## src/rtl/alu_arbiter_pkg.sv

```systemverilog
`default_nettype none
// ============================================================================
// Module   : alu_arbiter_pkg
// Brief    : ALU function codes, legality check and response record shared by
//            the ALU arbiter and its sub-blocks.
// Revision : 1.0 - initial release
// ============================================================================
package alu_arbiter_pkg;

    // ALU function codes; anything above aluSLTU is undefined
    localparam logic [3:0] aluAdd  = 4'd0;
    localparam logic [3:0] aluSub  = 4'd1;
    localparam logic [3:0] aluAnd  = 4'd2;
    localparam logic [3:0] aluOr   = 4'd3;
    localparam logic [3:0] aluXor  = 4'd4;
    localparam logic [3:0] aluNor  = 4'd5;
    localparam logic [3:0] aluSLL  = 4'd6;
    localparam logic [3:0] aluSRL  = 4'd7;
    localparam logic [3:0] aluSRA  = 4'd8;
    localparam logic [3:0] aluSLT  = 4'd9;
    localparam logic [3:0] aluSLTU = 4'd10;

    // Contents of the single-entry response buffer
    typedef struct packed {
        logic [31:0] y;
        logic        id;
        logic        ovf;
        logic        err;
    } rsp_t;

    // True for the eleven function codes the ALU implements
    function automatic logic alu_func_valid(input logic [3:0] func);
        logic ok;
        case (func)
            aluAdd, aluSub, aluAnd, aluOr, aluXor, aluNor,
            aluSLL, aluSRL, aluSRA, aluSLT, aluSLTU: ok = 1'b1;
            default:                                 ok = 1'b0;
        endcase
        return ok;
    endfunction

endpackage : alu_arbiter_pkg
`default_nettype wire

```

## src/rtl/alu_arbiter_if.sv

```systemverilog
`default_nettype none
// ============================================================================
// Module   : alu_arbiter_if
// Brief    : Bundle of requester, ALU and response signals around the shared
//            ALU. slave = arbiter view, master = surrounding system view.
// Revision : 1.0 - initial release
// ============================================================================
interface alu_arbiter_if #(
    parameter int CNT_W = 16
);
    logic             req0_valid;
    logic             req0_ready;
    logic [31:0]      req0_a;
    logic [31:0]      req0_b;
    logic [3:0]       req0_func;
    logic             req1_valid;
    logic             req1_ready;
    logic [31:0]      req1_a;
    logic [31:0]      req1_b;
    logic [3:0]       req1_func;
    logic [31:0]      alu_a;
    logic [31:0]      alu_b;
    logic [3:0]       alu_func;
    logic [31:0]      alu_y;
    logic             alu_ovf;
    logic             rsp_valid;
    logic             rsp_ready;
    logic             rsp_id;
    logic [31:0]      rsp_y;
    logic             rsp_ovf;
    logic             rsp_err;
    logic [CNT_W-1:0] grant_cnt0;
    logic [CNT_W-1:0] grant_cnt1;

    modport slave (
        input  req0_valid, req0_a, req0_b, req0_func,
        input  req1_valid, req1_a, req1_b, req1_func,
        output req0_ready, req1_ready,
        output alu_a, alu_b, alu_func,
        input  alu_y, alu_ovf,
        output rsp_valid, rsp_id, rsp_y, rsp_ovf, rsp_err,
        input  rsp_ready,
        output grant_cnt0, grant_cnt1
    );

    modport master (
        output req0_valid, req0_a, req0_b, req0_func,
        output req1_valid, req1_a, req1_b, req1_func,
        input  req0_ready, req1_ready,
        input  alu_a, alu_b, alu_func,
        output alu_y, alu_ovf,
        input  rsp_valid, rsp_id, rsp_y, rsp_ovf, rsp_err,
        output rsp_ready,
        input  grant_cnt0, grant_cnt1
    );
endinterface : alu_arbiter_if
`default_nettype wire

```

## src/rtl/alu_arbiter_rr_arb2.sv

```systemverilog
`default_nettype none
// ============================================================================
// Module   : alu_arbiter_rr_arb2
// Brief    : Combinational 2-way round-robin arbiter. On a conflict the
//            requester that did not win last time is granted.
// Revision : 1.0 - initial release
// ============================================================================
module alu_arbiter_rr_arb2 (
    input  wire logic valid0_i,
    input  wire logic valid1_i,
    input  wire logic enable_i,
    input  wire logic last_grant_i,
    output logic      grant0_o,
    output logic      grant1_o
);

    // Lone requester wins; on a tie the one that was not last granted wins
    always_comb begin
        grant0_o = enable_i & valid0_i & (~valid1_i |  last_grant_i);
        grant1_o = enable_i & valid1_i & (~valid0_i | ~last_grant_i);
    end

endmodule : alu_arbiter_rr_arb2
`default_nettype wire

```

## src/rtl/alu_arbiter.sv

```systemverilog
`default_nettype none
// ============================================================================
// Module   : alu_arbiter
// Brief    : Shares one combinational ALU between two requesters with
//            round-robin arbitration, a single-entry response buffer,
//            illegal-code/overflow flags and saturating grant counters.
// Revision : 1.0 - initial release
// ============================================================================
module alu_arbiter
    import alu_arbiter_pkg::*;
#(
    parameter int CNT_W  = 16,
    parameter bit OVF_EN = 1'b1
) (
    input  wire logic     clk,
    input  wire logic     reset,
    alu_arbiter_if.slave  bus
);

    localparam logic [0:0] ST_EMPTY = 1'b0;
    localparam logic [0:0] ST_FULL  = 1'b1;

    logic [0:0]       state_q;
    logic [0:0]       state_d;
    logic             can_issue;
    logic             rsp_valid;
    logic             grant0;
    logic             grant1;
    logic             issue;
    logic             last_grant_q;
    logic [3:0]       sel_func;
    rsp_t             rsp_q;
    rsp_t             rsp_d;
    logic [CNT_W-1:0] cnt0_q;
    logic [CNT_W-1:0] cnt1_q;

    alu_arbiter_rr_arb2 u_arb (
        .valid0_i     (bus.req0_valid),
        .valid1_i     (bus.req1_valid),
        .enable_i     (can_issue),
        .last_grant_i (last_grant_q),
        .grant0_o     (grant0),
        .grant1_o     (grant1)
    );

    assign issue = grant0 | grant1;

    // Operand steering: requester 0 drives the ALU whenever requester 1 is not granted
    assign sel_func     = grant1 ? bus.req1_func : bus.req0_func;
    assign bus.alu_a    = grant1 ? bus.req1_a    : bus.req0_a;
    assign bus.alu_b    = grant1 ? bus.req1_b    : bus.req0_b;
    assign bus.alu_func = sel_func;

    // Buffer occupancy register
    always_ff @(posedge clk or posedge reset) begin
        if (reset) state_q <= ST_EMPTY;
        else       state_q <= state_d;
    end

    // A new grant always refills; otherwise a taken response empties the buffer
    always_comb begin
        state_d = state_q;
        case (state_q)
            ST_EMPTY: if (issue) state_d = ST_FULL;
            ST_FULL: begin
                if (issue)              state_d = ST_FULL;
                else if (bus.rsp_ready) state_d = ST_EMPTY;
            end
            default:  state_d = ST_EMPTY;
        endcase
    end

    // Issue is allowed into an empty buffer or one that drains this cycle
    always_comb begin
        rsp_valid = (state_q == ST_FULL);
        can_issue = (state_q == ST_EMPTY) || bus.rsp_ready;
    end

    // Next response: illegal codes zero the result; overflow only counts for add/sub
    always_comb begin
        rsp_d.id  = grant1;
        rsp_d.err = ~alu_func_valid(sel_func);
        rsp_d.y   = rsp_d.err ? 32'd0 : bus.alu_y;
        rsp_d.ovf = OVF_EN & bus.alu_ovf & ((sel_func == aluAdd) || (sel_func == aluSub));
    end

    // Response payload and round-robin pointer capture on every grant
    always_ff @(posedge clk or posedge reset) begin
        if (reset) begin
            rsp_q        <= '0;
            last_grant_q <= 1'b1;
        end else if (issue) begin
            rsp_q        <= rsp_d;
            last_grant_q <= grant1;
        end
    end

    // Saturating per-requester grant counters
    always_ff @(posedge clk or posedge reset) begin
        if (reset) begin
            cnt0_q <= '0;
            cnt1_q <= '0;
        end else begin
            if (grant0 && (cnt0_q != '1)) cnt0_q <= cnt0_q + CNT_W'(1);
            if (grant1 && (cnt1_q != '1)) cnt1_q <= cnt1_q + CNT_W'(1);
        end
    end

    assign bus.req0_ready = grant0;
    assign bus.req1_ready = grant1;
    assign bus.rsp_valid  = rsp_valid;
    assign bus.rsp_id     = rsp_q.id;
    assign bus.rsp_y      = rsp_q.y;
    assign bus.rsp_ovf    = rsp_q.ovf;
    assign bus.rsp_err    = rsp_q.err;
    assign bus.grant_cnt0 = cnt0_q;
    assign bus.grant_cnt1 = cnt1_q;

endmodule : alu_arbiter
`default_nettype wire

```

## src/flat_wrapper.sv

```systemverilog
// flat-port wrapper written by rule: the top's interface ports become plain ports
module alu_arbiter_flat import alu_arbiter_pkg::*;
#(
    parameter int CNT_W  = 16,
    parameter bit OVF_EN = 1'b1
)
  (clk, reset, bus_req0_valid, bus_req0_a, bus_req0_b, bus_req0_func, bus_req1_valid, bus_req1_a, bus_req1_b, bus_req1_func, bus_req0_ready, bus_req1_ready, bus_alu_a, bus_alu_b, bus_alu_func, bus_alu_y, bus_alu_ovf, bus_rsp_valid, bus_rsp_id, bus_rsp_y, bus_rsp_ovf, bus_rsp_err, bus_rsp_ready, bus_grant_cnt0, bus_grant_cnt1);
  alu_arbiter_if #(.CNT_W(CNT_W)) bus_i ();
  input  wire logic clk;
  input  wire logic reset;
  input wire logic [$bits(bus_i.req0_valid)-1:0] bus_req0_valid;
  input wire logic [$bits(bus_i.req0_a)-1:0] bus_req0_a;
  input wire logic [$bits(bus_i.req0_b)-1:0] bus_req0_b;
  input wire logic [$bits(bus_i.req0_func)-1:0] bus_req0_func;
  input wire logic [$bits(bus_i.req1_valid)-1:0] bus_req1_valid;
  input wire logic [$bits(bus_i.req1_a)-1:0] bus_req1_a;
  input wire logic [$bits(bus_i.req1_b)-1:0] bus_req1_b;
  input wire logic [$bits(bus_i.req1_func)-1:0] bus_req1_func;
  output wire logic [$bits(bus_i.req0_ready)-1:0] bus_req0_ready;
  output wire logic [$bits(bus_i.req1_ready)-1:0] bus_req1_ready;
  output wire logic [$bits(bus_i.alu_a)-1:0] bus_alu_a;
  output wire logic [$bits(bus_i.alu_b)-1:0] bus_alu_b;
  output wire logic [$bits(bus_i.alu_func)-1:0] bus_alu_func;
  input wire logic [$bits(bus_i.alu_y)-1:0] bus_alu_y;
  input wire logic [$bits(bus_i.alu_ovf)-1:0] bus_alu_ovf;
  output wire logic [$bits(bus_i.rsp_valid)-1:0] bus_rsp_valid;
  output wire logic [$bits(bus_i.rsp_id)-1:0] bus_rsp_id;
  output wire logic [$bits(bus_i.rsp_y)-1:0] bus_rsp_y;
  output wire logic [$bits(bus_i.rsp_ovf)-1:0] bus_rsp_ovf;
  output wire logic [$bits(bus_i.rsp_err)-1:0] bus_rsp_err;
  input wire logic [$bits(bus_i.rsp_ready)-1:0] bus_rsp_ready;
  output wire logic [$bits(bus_i.grant_cnt0)-1:0] bus_grant_cnt0;
  output wire logic [$bits(bus_i.grant_cnt1)-1:0] bus_grant_cnt1;
  assign bus_i.req0_valid = bus_req0_valid;
  assign bus_i.req0_a = bus_req0_a;
  assign bus_i.req0_b = bus_req0_b;
  assign bus_i.req0_func = bus_req0_func;
  assign bus_i.req1_valid = bus_req1_valid;
  assign bus_i.req1_a = bus_req1_a;
  assign bus_i.req1_b = bus_req1_b;
  assign bus_i.req1_func = bus_req1_func;
  assign bus_req0_ready = bus_i.req0_ready;
  assign bus_req1_ready = bus_i.req1_ready;
  assign bus_alu_a = bus_i.alu_a;
  assign bus_alu_b = bus_i.alu_b;
  assign bus_alu_func = bus_i.alu_func;
  assign bus_i.alu_y = bus_alu_y;
  assign bus_i.alu_ovf = bus_alu_ovf;
  assign bus_rsp_valid = bus_i.rsp_valid;
  assign bus_rsp_id = bus_i.rsp_id;
  assign bus_rsp_y = bus_i.rsp_y;
  assign bus_rsp_ovf = bus_i.rsp_ovf;
  assign bus_rsp_err = bus_i.rsp_err;
  assign bus_i.rsp_ready = bus_rsp_ready;
  assign bus_grant_cnt0 = bus_i.grant_cnt0;
  assign bus_grant_cnt1 = bus_i.grant_cnt1;
  alu_arbiter #(.CNT_W(CNT_W), .OVF_EN(OVF_EN)) u_core (.clk(clk), .reset(reset), .bus(bus_i));
endmodule
```

## config.mk

```make
export PLATFORM = ihp-sg13g2
export DESIGN_NAME = alu_arbiter_flat
export DESIGN_NICKNAME = d
export VERILOG_FILES = /design/src/rtl/alu_arbiter_pkg.sv /design/src/rtl/alu_arbiter_if.sv /design/src/rtl/alu_arbiter_rr_arb2.sv /design/src/rtl/alu_arbiter.sv /design/src/flat_wrapper.sv
export SDC_FILE = /design/constraint.sdc
export NUM_CORES = 1
export LEC_CHECK = 0
export BUFFER_PORTS_ARGS = -buffer_cell sg13g2_buf_2
export CORE_UTILIZATION = 40
export CTS_CLUSTER_DIAMETER = 50
export CTS_CLUSTER_SIZE = 6
export DETAILED_ROUTE_END_ITERATION = 12
export GPL_TIMING_DRIVEN = 0
export PLACE_DENSITY_LB_ADDON = 0.3
export RECOVER_POWER = 100
export SYNTH_ARGS = -nofsm -noshare
export SYNTH_HDL_FRONTEND = slang
export SYNTH_SLANG_ARGS = --single-unit
export TNS_END_PERCENT = 1
```

## constraint.sdc

```tcl
create_clock -name clk -period 1.8 [get_ports clk]
set_input_delay 0.09 -clock clk [delete_from_list [all_inputs] [get_ports clk]]
set_output_delay 0.09 -clock clk [all_outputs]
set_load 0.005 [all_outputs]
```

; Yosys cells after proc, flatten, opt, wreduce, memory -nomap -nowiden
; Memory sizes are Yosys's and may differ from the RTL's.
; Cells that the tools add are included.
[classes]
n_addsub = 2
eq_ne = 3
n_mux = 8
bitwise_logic = 13
n_reduce_logical = 5
[op_table]
columns = operator, count
row1 = $mux W32, 3
row2 = $add A16 B1 Y16 const B, 2
row3 = $ne A16 B16 Y1 const B, 2
row4 = $and A1 B1 Y1, 5
row5 = $not A1 Y1, 5
row6 = $eq A4 B1 Y1 const B, 1
row7 = $logic_not A4 Y1, 1
row8 = $mux W4, 1
row9 = $mux W1, 3
row10 = $or A1 B1 Y1, 3
row11 = $logic_and A1 B1 Y1, 2
row12 = $logic_or A1 B1 Y1, 2
row13 = $pmux W1 S2, 1
[totals]
reg_bits = 69
romBits = 16
input_bits = 174
word_cells = 40
memories = 1
[mem_list]
columns = memory, depth, word_bits, rd, rd_ports_with_merged_regs, write_ports, line
row1 = (no name shown), 16, 1, 1, 0, 0, alu_arbiter_pkg.sv:34  ; case (func)

; Longest topological paths before layout
; Gate-level depths: netlist of run 1.
[logic_depth]
ltp_word = 8
depth_mapped = 8

; Modules after synthesis
; A second synthesis of run 1 with hierarchy kept.
[hier_totals]
cells_unflattened = 361
hier_area_um2 = 6666.6
[modules_own_cells]
columns = mod, instances, cells_per_inst, area_per_inst_um2
row1 = alu_arbiter, 1, 356, 6610.4
row2 = alu_arbiter_rr_arb2, 1, 5, 56.2

; Worst setup path before layout of run 1
; Ideal clock, no wire load.
[synth_path]
path_kind = flip-flop to flip-flop
from = register u_core.cnt0_q[0] (netlist: u_core.bus.grant_cnt0[0])
to = register u_core.cnt0_q[14] (netlist: u_core.bus.grant_cnt0[14])
setup_time_ps = 122
t_arrival_ps = 966
t_required_ps = 1678
setup_slack_ps = 712
stages_incl_launch_ff = 6
n_path_buf = 1
synth_period_minus_slack_ps = 1088
cell_sequence = dfrbpq_1 > and3_1 > and4_1 > buf_2 > and4_1 > mux2_1
[synth_between]
elab_chain_cells = 2
word_cells_on_any_way = 3
cone_classes = 1 x add/sub / 1 x eq/ne / 1 x reduce/logical
[synth_rtl]
columns = element, line
row1 = start: declaration, alu_arbiter.sv:34  ; logic [CNT_W-1:0] cnt0_q;
row2 = start signal: assignment, alu_arbiter.sv:104  ; if (grant0 && (cnt0_q != '1)) cnt0_q <= cnt0_q + CNT_W'(1);
row3 = "parallel branches: the longest is 2 deep, another holds $add A16 B1 Y16", --
; Several ways; the timed one is not identified.
; A chain may end at the register's enable or synchronous reset.

; Worst setup path in the final report of run 1
[layout_path]
from = input port bus_req0_valid
to = output port bus_alu_b[22]
[layout_between]
elab_chain_cells = 4
[layout_rtl]
columns = element, line
row1 = start: declaration, flat_wrapper.sv:11  ; input wire logic [$bits(bus_i.req0_valid)-1:0] bus_req0_valid;
row2 = $not A1 Y1, alu_arbiter_rr_arb2.sv:20  ; grant1_o = enable_i & valid1_i & (~valid0_i | ~last_grant_i);
row3 = $or A1 B1 Y1, alu_arbiter_rr_arb2.sv:20
row4 = $and A1 B1 Y1, alu_arbiter_rr_arb2.sv:20
row5 = $mux W32, alu_arbiter.sv:51  ; assign bus.alu_b = grant1 ? bus.req1_b : bus.req0_b;
row6 = end: declaration, flat_wrapper.sv:22  ; output wire logic [$bits(bus_i.alu_b)-1:0] bus_alu_b;
; Every way passes these cells.

==> results of run 1 <==
==> stage by stage <==
step,hold slack [ns],cells
6_report,0.143,819
5_1_grt,0.159,819
3_5_place_dp,0.265,756
3_3_place_gp,0.261,725
4_1_cts,0.143,818
2_1_floorplan,0.195,415
==> worst min-delay path, stage by stage <==
cell    delay (ns)
buf_2         0.06
nor4_1        0.04
mux2_1        0.13
mux2_1        0.11
==> power breakdown <==
group | total, mW | switching [mW] | internal [mW]
logic | 0.972 | 0.460 | 0.511
clock network | 1.14 | 0.454 | 0.688
registers | 2.51 | 0.138 | 2.38
==> timing repair <==
| action | in CTS | in global routing |
|---|---|---|
| endpoints found under the hold margin | 34 | 0 |
| endpoints found under the setup margin | 39 | 30 |
| resized for setup | 6 | 7 |
| pin swaps | 0 | 0 |
| hold buffers | 34 | 0 |
==> placed cells by master (no fill, tap or decap), drive strengths merged, types with 3 or more instances in the layout <==
| cell type | netlist | routed |
|---|---|---|
| a21o | 3 | 3 |
| a21oi | 18 | 18 |
| a22oi | 3 | 3 |
| and2 | 6 | 6 |
| and3 | 3 | 3 |
| and4 | 5 | 5 |
| buf | 29 | 387 |
| dfrbpq | 69 | 69 |
| dlygate4sd3 | 0 | 34 |
| inv | 15 | 26 |
| mux2 | 81 | 81 |
| nand2 | 81 | 81 |
| nand2b | 7 | 7 |
| nand3 | 9 | 9 |
| nand4 | 8 | 8 |
| nor2 | 6 | 6 |
| nor2b | 3 | 3 |
| nor3 | 10 | 10 |
| nor4 | 9 | 9 |
| o21ai | 36 | 36 |
| xnor2 | 4 | 4 |
| xor2 | 6 | 6 |
==> sequential cells by signal, summed over array words and instances (netlist names) <==
| signal | flops |
|---|---|
| u_core.last_grant_q | 1 |
| u_core.bus.rsp_id | 1 |
| u_core.bus.rsp_valid | 1 |
| u_core.bus.rsp_y | 32 |
| u_core.bus.grant_cnt1 | 16 |
| u_core.bus.rsp_err | 1 |
| u_core.bus.rsp_ovf | 1 |
| u_core.bus.grant_cnt0 | 16 |
==> final cells by class <==
type	instances	area [um2]	area share
timing repair buffer	376	3430	0.310
sequential	69	3380	0.305
clock buffer	17	392	0.0354
multi-input combinational	302	3470	0.313
buffer	29	259	0.0234
inverter	15	83.5	0.00754
clock inverter	11	59.9	0.00541
==> metal layers <==
metal | GRT usage | wire, um
Metal2 | 0.296 | 13000
Metal3 | 0.208 | 13000
Metal4 | 0.00255 | 662
Metal5 | 0 | 43
==> kinds of logic (layout without fill, tap and decap cells) <==
kind of cell | after synthesis | count (layout) | synth area share
AO/OA/AOI/OAI | 60 | 60 | 0.0778
multiplexers | 81 | 81 | 0.204
XOR/XNOR | 10 | 10 | 0.0201
flip-flops | 69 | 69 | 0.469
buffers and inverters | 44 | 448 | 0.0488
AND/OR/NAND/NOR | 151 | 151 | 0.180
==> final timing paths <==
check,endpoint,cells after the start
setup reg to reg,u_core.bus.grant_cnt0[14],8
setup / recovery,bus_alu_b[22],11
min in group asynchronous,u_core.bus.rsp_valid,3
hold reg to reg,u_core.bus.rsp_y[8],2
max in group asynchronous,u_core.bus.grant_cnt0[5],5
hold / removal,u_core.bus.rsp_ovf,4
==> impl_metrics.csv, run 1 <==
group,metric,value,unit
die,fp.dieArea,28600,um2
placement,port-buffer-count,310,
die,nWellTaps,0,
timing,hold_viol_final,0,
timing,rsz0062_at_grt,"no",
global_routing,grtUsageTotal,0.124,
timing,finalMaxSlewViolations,0,
setup_path,cp_slowest_stage_delay,0.38,ns
setup_path,crit_slowest_cell,"dlygate4sd3_1",
placement,place_area,10200,um2
status,violations,"fanout limit",
power_and_ir_drop,vdd_drop_max,5.77,mV
timing,fmax,587,MHz
timing,fin_crit_sh,0.946,
power_and_ir_drop,leakage,490,nW
global_routing,grt_antenna_before_repair,0,
run,cap_violations,0,
setup_path,crit_top_cell,"buf_4",
logic_synthesis,synth-main-ff-cell,"dfrbpq_1",
timing,worst_clock_skew,0.00600,ns
status,status,"finished with violations",
setup_path,cp-startpoint,"bus_req0_valid",
drt,drtIter0Drc,237,
logic_synthesis,syn_avg_cell_area,17.4,um2
setup_path,start_kind,"input pin",
timing,setup_ws,0.0967,ns
setup_path,crit-reg2reg-launch,"u_core.bus.rsp_valid",
clock_network,cts_tree,"done",
drt,dr.pass1.iters,4,
die,fp.dieW,169,um
layout,postLayoutCoreUtil,0.625,
layout,finalNetCount,984,
logic_synthesis,synthTopCellsByCount,"81 x mux2_1, 81 x nand2_1, 69 x dfrbpq_1",
power_and_ir_drop,power_density,418,nW/um2
clock_network,cts-buffers-inserted,17,
logic_synthesis,ys_seq_area_frac,0.469,
drt,ant_nets,0,
setup_path,critPathCaptureType,"output pin",
clock_network,clock_tree.buffer_depth,2,
die,ioPinCount,312,
layout,fin_area,11100,um2
clock_network,cts-root-buf,"buf_4",
setup_path,cp_data_arrival_time,1.61,ns
drt,routed_wl,26700,um
timing,period_needed,1.70,ns
logic_synthesis,synthesis.area,7210,um2
layout,n_antenna_cell,0,
drt,vias,4537,
die,start_util,0.407,
layout,nFillCells,958,
placement,hpwl,21700,um
setup_path,critPathKind,"input pin to output pin",
timing,tightest_slew,0.647,ns
die,fp.coreArea,17700,um2
layout,area_growth,53.5,%
setup_path,crit_buf_inv,8,
layout,drive_gt1_frac,0.278,
timing,fanout_violations,1,
power_and_ir_drop,power,4.63,mW
clock_network,clk_latency,0.34,ns
logic_synthesis,synth.largest_area_cell,"dfrbpq_1",
clock_network,path_clk_slew,0.03,ns
drt,wl_per_cell,32.6,um
logic_synthesis,synth_top_area_frac,0.469,
clock_network,cts_sinks,69,
setup_path,regToRegSetupSlack,0.17,ns
logic_synthesis,synth.net_count,589,
die,die_y,169,um
clock_network,cts_max_level,4,
timing,finalSetupViolations,0,
die,rows,35,
drt,vias_per_cell,5.54,
logic_synthesis,synth_cell_types,28,
setup_path,path_cells,"dlygate4sd3_1 -> buf_4 -> nand2b_1 -> nand3_1 -> buf_2 -> inv_2 -> buf_4 -> buf_1 -> buf_4 -> mux2_1 -> buf_2",
timing,relSlewSlack,0.742,
logic_synthesis,synthCells,415,
placement,pre_cts_ws,0.269,ns
min_path,hold_start,"bus_req1_func[3]",
setup_path,crit_family,"buffers and inverters",
timing,fin_tns_setup,0,ns
global_routing,first_global_vias,4780,
setup_path,required,1.71,ns
placement,place.gp.congestion,0.746,
global_routing,grt_start_max_net_pins,17,
logic_synthesis,yosysWarnings,1,
global_routing,overflow,0,
clock_network,postCtsSetupRepairBufs,0,
min_path,hp-class,"input pin to flip-flop",
setup_path,cp_max_fo,8,
logic_synthesis,ys_ff_latch,69,
drt,drc,0,
global_routing,grt_first_pass_wirelength,38200,um
logic_synthesis,synth.top_cells.by_area,"dfrbpq_1 47%, mux2_1 20%, nand2_1 8.2%",
No activity file was read; power rests on OpenSTA's default activity.
==> run 2, diff against run 1 <==
--- a/config.mk
+++ b/config.mk
@@ -11,7 +11,7 @@
 export CTS_CLUSTER_SIZE = 6
 export DETAILED_ROUTE_END_ITERATION = 12
 export GPL_TIMING_DRIVEN = 0
-export PLACE_DENSITY_LB_ADDON = 0.3
+export PLACE_DENSITY = 0.77
 export RECOVER_POWER = 100
 export SYNTH_ARGS = -nofsm -noshare
 export SYNTH_HDL_FRONTEND = slang
==> run 2 against run 1 <==
  * The flow still finishes with violations (fanout limit)
  * Critical path depth is the same
  * Via count increased by 0.35%
  * Clock-buffer cell count is the same
  * First-iteration DRC count grew 16%
  * Routed wire length shrank 1.2%
  * Power fell by 0.28%
  * Flip-flop and latch count unchanged
  * Critical endpoint is now bus_alu_b[26]
==> impl_metrics.csv, run 2 (synthesis gave the netlist of run 1 again) <==
group,metric,value,unit
drt,wl_per_cell,32.2,um
timing,finalMaxSlewViolations,0,
setup_path,cp_slowest_stage_delay,0.37,ns
status,status,"finished with violations",
power_and_ir_drop,vdd_drop_max,8.72,mV
setup_path,required,1.71,ns
clock_network,clk_latency,0.33,ns
timing,hold_viol_final,0,
min_path,hold_start,"bus_req1_func[2]",
drt,ant_nets,0,
timing,rsz0062_at_grt,"no",
layout,n_antenna_cell,0,
die,fp.dieW,169,um
timing,relSlewSlack,0.728,
setup_path,reg2reg_to,"u_core.bus.grant_cnt0[14]",
timing,fanout_violations,1,
clock_network,cts_sinks,69,
timing,worst_clock_skew,0.00430,ns
placement,port-buffer-count,310,
setup_path,regToRegSetupSlack,0.26,ns
die,start_util,0.407,
die,fp.dieArea,28600,um2
clock_network,cts_tree,"done",
die,rows,35,
timing,finalSetupViolations,0,
clock_network,cts-root-buf,"buf_4",
layout,layout_common_cells,"204 x buf_2, 162 x buf_1, 81 x nand2_1, 81 x mux2_1, 69 x dfrbpq_1",
power_and_ir_drop,power,4.61,mW
timing,fmax,600,MHz
global_routing,grt_start_max_net_pins,17,
timing,fin_crit_sh,0.925,
setup_path,start_kind,"input pin",
min_path,hp-class,"input pin to flip-flop",
clock_network,path_clk_slew,0.03,ns
die,ioPinCount,312,
power_and_ir_drop,power_density,418,nW/um2
timing,fin_tns_setup,0,ns
min_path,min_path_cells,4,
global_routing,grtUsageTotal,0.123,
placement,hpwl,21400,um
drt,routed_wl,26400,um
setup_path,ff2ff_path_depth,8,
die,nWellTaps,0,
clock_network,cts_max_level,4,
global_routing,grt_first_pass_wirelength,38100,um
timing,tightest_slew,0.681,ns
clock_network,cts-buffers-inserted,17,
die,fp.coreArea,17700,um2
placement,pre_cts_ws,0.236,ns
setup_path,critPathKind,"input pin to output pin",
layout,drive_gt1_frac,0.278,
timing,setup_ws,0.135,ns
min_path,hold_end,"u_core.bus.rsp_ovf",
power_and_ir_drop,leakage,497,nW
drt,dr.pass1.iters,4,
setup_path,crit_buf_inv,8,
layout,layout_commonest_cell,"buf_2",
setup_path,crit-reg2reg-launch,"u_core.bus.rsp_valid",
setup_path,crit_slowest_cell,"dlygate4sd3_1",
timing,hold_slack,0.138,ns
placement,place_area,10300,um2
status,violations,"fanout limit",
setup_path,cp_data_arrival_time,1.58,ns
layout,area_growth,53.3,%
drt,drtIter0Drc,276,
setup_path,cp_max_fo,8,
clock_network,postCtsSetupRepairBufs,0,
setup_path,path_cells,"dlygate4sd3_1 -> buf_4 -> nand2b_1 -> nand3_1 -> buf_2 -> inv_2 -> buf_4 -> buf_1 -> buf_2 -> mux2_1 -> buf_2",
global_routing,overflow,0,
global_routing,first_global_vias,4912,
layout,largest_reg_flops,32,
die,die_y,169,um
clock_network,clock_tree.buffer_depth,2,
drt,vias_per_cell,5.55,
setup_path,critPathCaptureType,"output pin",
global_routing,grt_antenna_before_repair,0,
setup_path,crit_family,"buffers and inverters",
layout,fin_area,11000,um2
run,cap_violations,0,
drt,vias,4553,
placement,place.gp.congestion,0.748,
setup_path,crit_top_cell,"buf_2",
drt,drc,0,
timing,period_needed,1.67,ns
layout,finalNetCount,985,
[run 2: power breakdown]
group | total (mW) | switching [mW] | internal [mW]
Combinational | 0.969 | 0.460 | 0.508
Sequential | 2.51 | 0.131 | 2.38
Clock | 1.14 | 0.451 | 0.687
[run 2: what timing repair did]
| action | 4_1_cts | 5_1_grt |
|---|---|---|
| setup endpoints to repair | 47 | 20 |
| hold endpoints to repair | 34 | 0 |
| hold buffers | 34 | 0 |
| resized for setup | 5 | 4 |
[run 2: worst reg2reg max path: cells and delay by family, from the launching register on]
kind	cells	stage delay, ns
buffers and inverters	4	0.56
and+or+nand+nor	3	0.48
DFF	1	0.20
muxes	1	0.17
[run 2: metal layers]
metal,share of wire,wire (um),up-vias,GRT usage
Metal3,0.49,13000,130,0.209
Metal1,-,-,2299,-
Metal4,0.035,914,2,0.00987
Metal5,0.0010,27,-,0
Metal2,0.47,12400,2122,0.282
[run 2: how the worst max path moves through the flow]
stage,from,endpoint,slack (ns),cells past startpoint
after floorplan,reset,u_core.bus.grant_cnt0[0],0.30,1
after global placement,reset,u_core.bus.grant_cnt0[5],-0.21,2
after detailed placement,u_core.last_grant_q,bus_alu_a[19],0.24,9
after CTS,u_core.last_grant_q,bus_alu_b[15],0.04,9
after global routing,u_core.last_grant_q,bus_alu_b[26],0.003,9
final,bus_req0_valid,bus_alu_b[26],0.13,11
[run 2: final cells by class]
type / instances / area (um2)
buffer: 29 / 249
clock buffer: 17 / 392
clock inverter: 11 / 59.9
fill: 943 / 6670
inverter: 15 / 83.5
multi-input combinational: 302 / 3470
sequential: 69 / 3380
timing repair buffer: 377 / 3420
[run 2: stage by stage]
step | util | std cells
after detailed placement | 0.579 | 758
after global routing | 0.624 | 820
after CTS | 0.636 | 820
after floorplan | - | 415
after global placement | 0.566 | 725
final | 0.624 | 820
==> run 3, diff against run 2 <==
==> constraint.sdc (replaced) <==
create_clock -name clk -period 1.8 [get_ports clk]
set_input_delay 0.09 -clock clk [delete_from_list [all_inputs] [get_ports clk]]
set_output_delay 0.09 -clock clk [all_outputs]
set_load 0.1 [all_outputs]
==> run 3 against run 2 <==
  * The flow still finishes with violations (fanout limit)
  * Register-to-register slack barely moved
  * Combinational power grew 140%
  * Global-route usage about the same
  * Hold slack about the same
  * Via count grew 1.0%
  * Utilization is 2.2 points higher
  * Routed wire length grew 3.1%
  * Die area unchanged
  * Critical path depth unchanged
  * Clock skew is essentially flat
  * Design area grew 3.5%
  * Non-clock buffer count stayed put
  * Largest power group unchanged
==> impl_metrics.csv, run 3 (synthesis gave the netlist of run 1 again) <==
group,metric,value,unit
status,violations,"fanout limit",
drt,routed_wl,27200,um
timing,fmax,588,MHz
timing,worst_clock_skew,0.00455,ns
drt,ant_nets,0,
setup_path,crit_buf_inv,8,
layout,postLayoutCoreUtil,0.645,
status,status,"finished with violations",
layout,drive_gt1_frac,0.339,
setup_path,start_kind,"input pin",
die,ioPinCount,312,
timing,fanout_violations,1,
global_routing,grt_start_max_net_pins,17,
run,cap_violations,0,
die,fp.dieW,169,um
layout,area_growth,58.6,%
layout,ff_latch_area,3380,um2
global_routing,gr-usage-metal2,0.284,
timing,fin_crit_sh,0.944,
setup_path,path_cells,"dlygate4sd3_1 -> buf_4 -> nand2b_1 -> nand3_1 -> buf_2 -> inv_2 -> buf_4 -> buf_4 -> buf_4 -> mux2_1 -> buf_4",
clock_network,cts_max_level,4,
global_routing,grt_antenna_before_repair,0,
die,nWellTaps,0,
clock_network,clock_tree.buffer_depth,2,
power_and_ir_drop,power_density,525,nW/um2
drt,dr.pass1.iters,4,
placement,hpwl,21400,um
placement,place.gp.congestion,0.748,
timing,fin_tns_setup,0,ns
layout,n_antenna_cell,0,
die,fp.dieArea,28600,um2
setup_path,reg2reg_to,"u_core.bus.grant_cnt0[14]",
timing,relSlewSlack,0.730,
global_routing,grtUsageTotal,0.124,
placement,port-buffer-count,310,
clock_network,path_clk_slew,0.03,ns
global_routing,grt_first_pass_wirelength,38200,um
placement,place_area,10300,um2
setup_path,cp_max_fo,8,
timing,rsz0062_at_grt,"no",
clock_network,cts-buffers-inserted,17,
min_path,min_path_cells,4,
layout,layout_common_cells,"201 x buf_2, 113 x buf_1, 81 x nand2_1",
global_routing,use_metal4,0.00923,
die,start_util,0.407,
timing,period_needed,1.70,ns
global_routing,grt_busiest_layer,"Metal2",
drt,vias,4600,
clock_network,cts-root-buf,"buf_4",
die,die_y,169,um
global_routing,first_global_vias,4919,
layout,multiInputGateArea,3470,um2
layout,layout_commonest_cell,"buf_2",
setup_path,cp_slowest_stage_delay,0.37,ns
setup_path,crit_top_cell,"buf_4",
clock_network,cts_tree,"done",
die,fp.coreArea,17700,um2
power_and_ir_drop,leakage,492,nW
drt,wl_per_cell,33.2,um
power_and_ir_drop,power,6.00,mW
setup_path,crit-reg2reg-launch,"u_core.bus.rsp_valid",
layout,fin_area,11400,um2
drt,drc,0,
setup_path,critPathKind,"input pin to output pin",
drt,vias_per_cell,5.61,
setup_path,critPathCaptureType,"output pin",
min_path,hold_end,"u_core.bus.rsp_ovf",
layout,nFillCells,874,
setup_path,regToRegSetupSlack,0.26,ns
power_and_ir_drop,vdd_drop_max,9.55,mV
timing,finalSetupViolations,0,
setup_path,crit_slowest_cell,"dlygate4sd3_1",
clock_network,clk_latency,0.33,ns
timing,finalMaxSlewViolations,0,
layout,largest_reg_flops,32,
setup_path,crit_family,"buffers and inverters",
setup_path,cp_data_arrival_time,1.61,ns
timing,hold_viol_final,0,
timing,setup_ws,0.100,ns
setup_path,ff2ff_path_depth,8,
min_path,hp-class,"input pin to flip-flop",
drt,drtIter0Drc,284,
clock_network,cts_sinks,69,
global_routing,overflow,0,
setup_path,required,1.71,ns
layout,finalNetCount,985,
min_path,hold_start,"bus_req1_func[2]",
global_routing,metal3_usage,0.209,
die,rows,35,
timing,tightest_slew,0.678,ns
placement,pre_cts_ws,0.119,ns
==> run 3: cell types whose count changed in the layout (fill, tap and decap cells not counted) <==
cell,change
buf_1,-49
buf_2,-3
buf_4,+51
buf_8,+1
mux2_1,-1
mux2_2,+1
==> run 3: area by class of cell <==
| cell class | instances | area share |
|---|---|---|
| repair buffers | 377 | 0.332 |
| flip-flops and latches | 69 | 0.296 |
| inverters | 15 | 0.00730 |
| multi-input cells | 302 | 0.303 |
| clock inverters | 11 | 0.00524 |
| plain buffers | 29 | 0.0227 |
| clock buffers | 17 | 0.0343 |
==> run 3: per-layer routing <==
layer	vias to the layer above	part of all wire	routed length, um
Metal1	2300	-	-
Metal2	2168	0.49	13200
Metal3	132	0.48	13100
Metal4	0	0.031	855
Metal5	-	0	0
==> run 3: worst max path at each step <==
| stage | depth (start not counted) | end | slack (ns) | startpoint |
|---|---|---|---|---|
| 2_1_floorplan | 6 | bus_alu_a[26] | 0.18 | u_core.bus.rsp_valid |
| 6_report | 11 | bus_alu_a[23] | 0.10 | bus_req0_valid |
| 3_3_place_gp | 2 | u_core.bus.grant_cnt0[5] | -0.21 | reset |
| 5_1_grt | 9 | bus_alu_a[5] | 0.004 | u_core.last_grant_q |
| 3_5_place_dp | 9 | bus_alu_a[19] | 0.12 | u_core.last_grant_q |
| 4_1_cts | 9 | bus_alu_a[28] | 0.0003 | u_core.last_grant_q |
==> run 3: power by group <==
part	internal (mW)	switching [mW]	total, mW
combinational	0.584	1.77	2.35
sequential	2.38	0.132	2.51
clock	0.687	0.450	1.14
total	3.65	2.35	6.00
==> run 3: what timing repair did <==
action	CTS	global route
setup buffers	0	0
setup endpoints to repair	47	51
pin swaps	0	0
gates resized for setup	16	48
hold endpoints to repair	34	0
hold buffers	34	0
==> run 3: tightest hold or removal path, cell delays in order <==
cell	delay (ns)
buf_2	0.06
nor4_1	0.04
mux2_1	0.12
mux2_1	0.11
==> run 3: stage by stage <==
step / instances / hold WS [ns]
3_5_place_dp: 758 / 0.265
4_1_cts: 820 / 0.125
3_3_place_gp: 725 / 0.263
5_1_grt: 820 / 0.140
6_report: 820 / 0.138
2_1_floorplan: 415 / 0.195
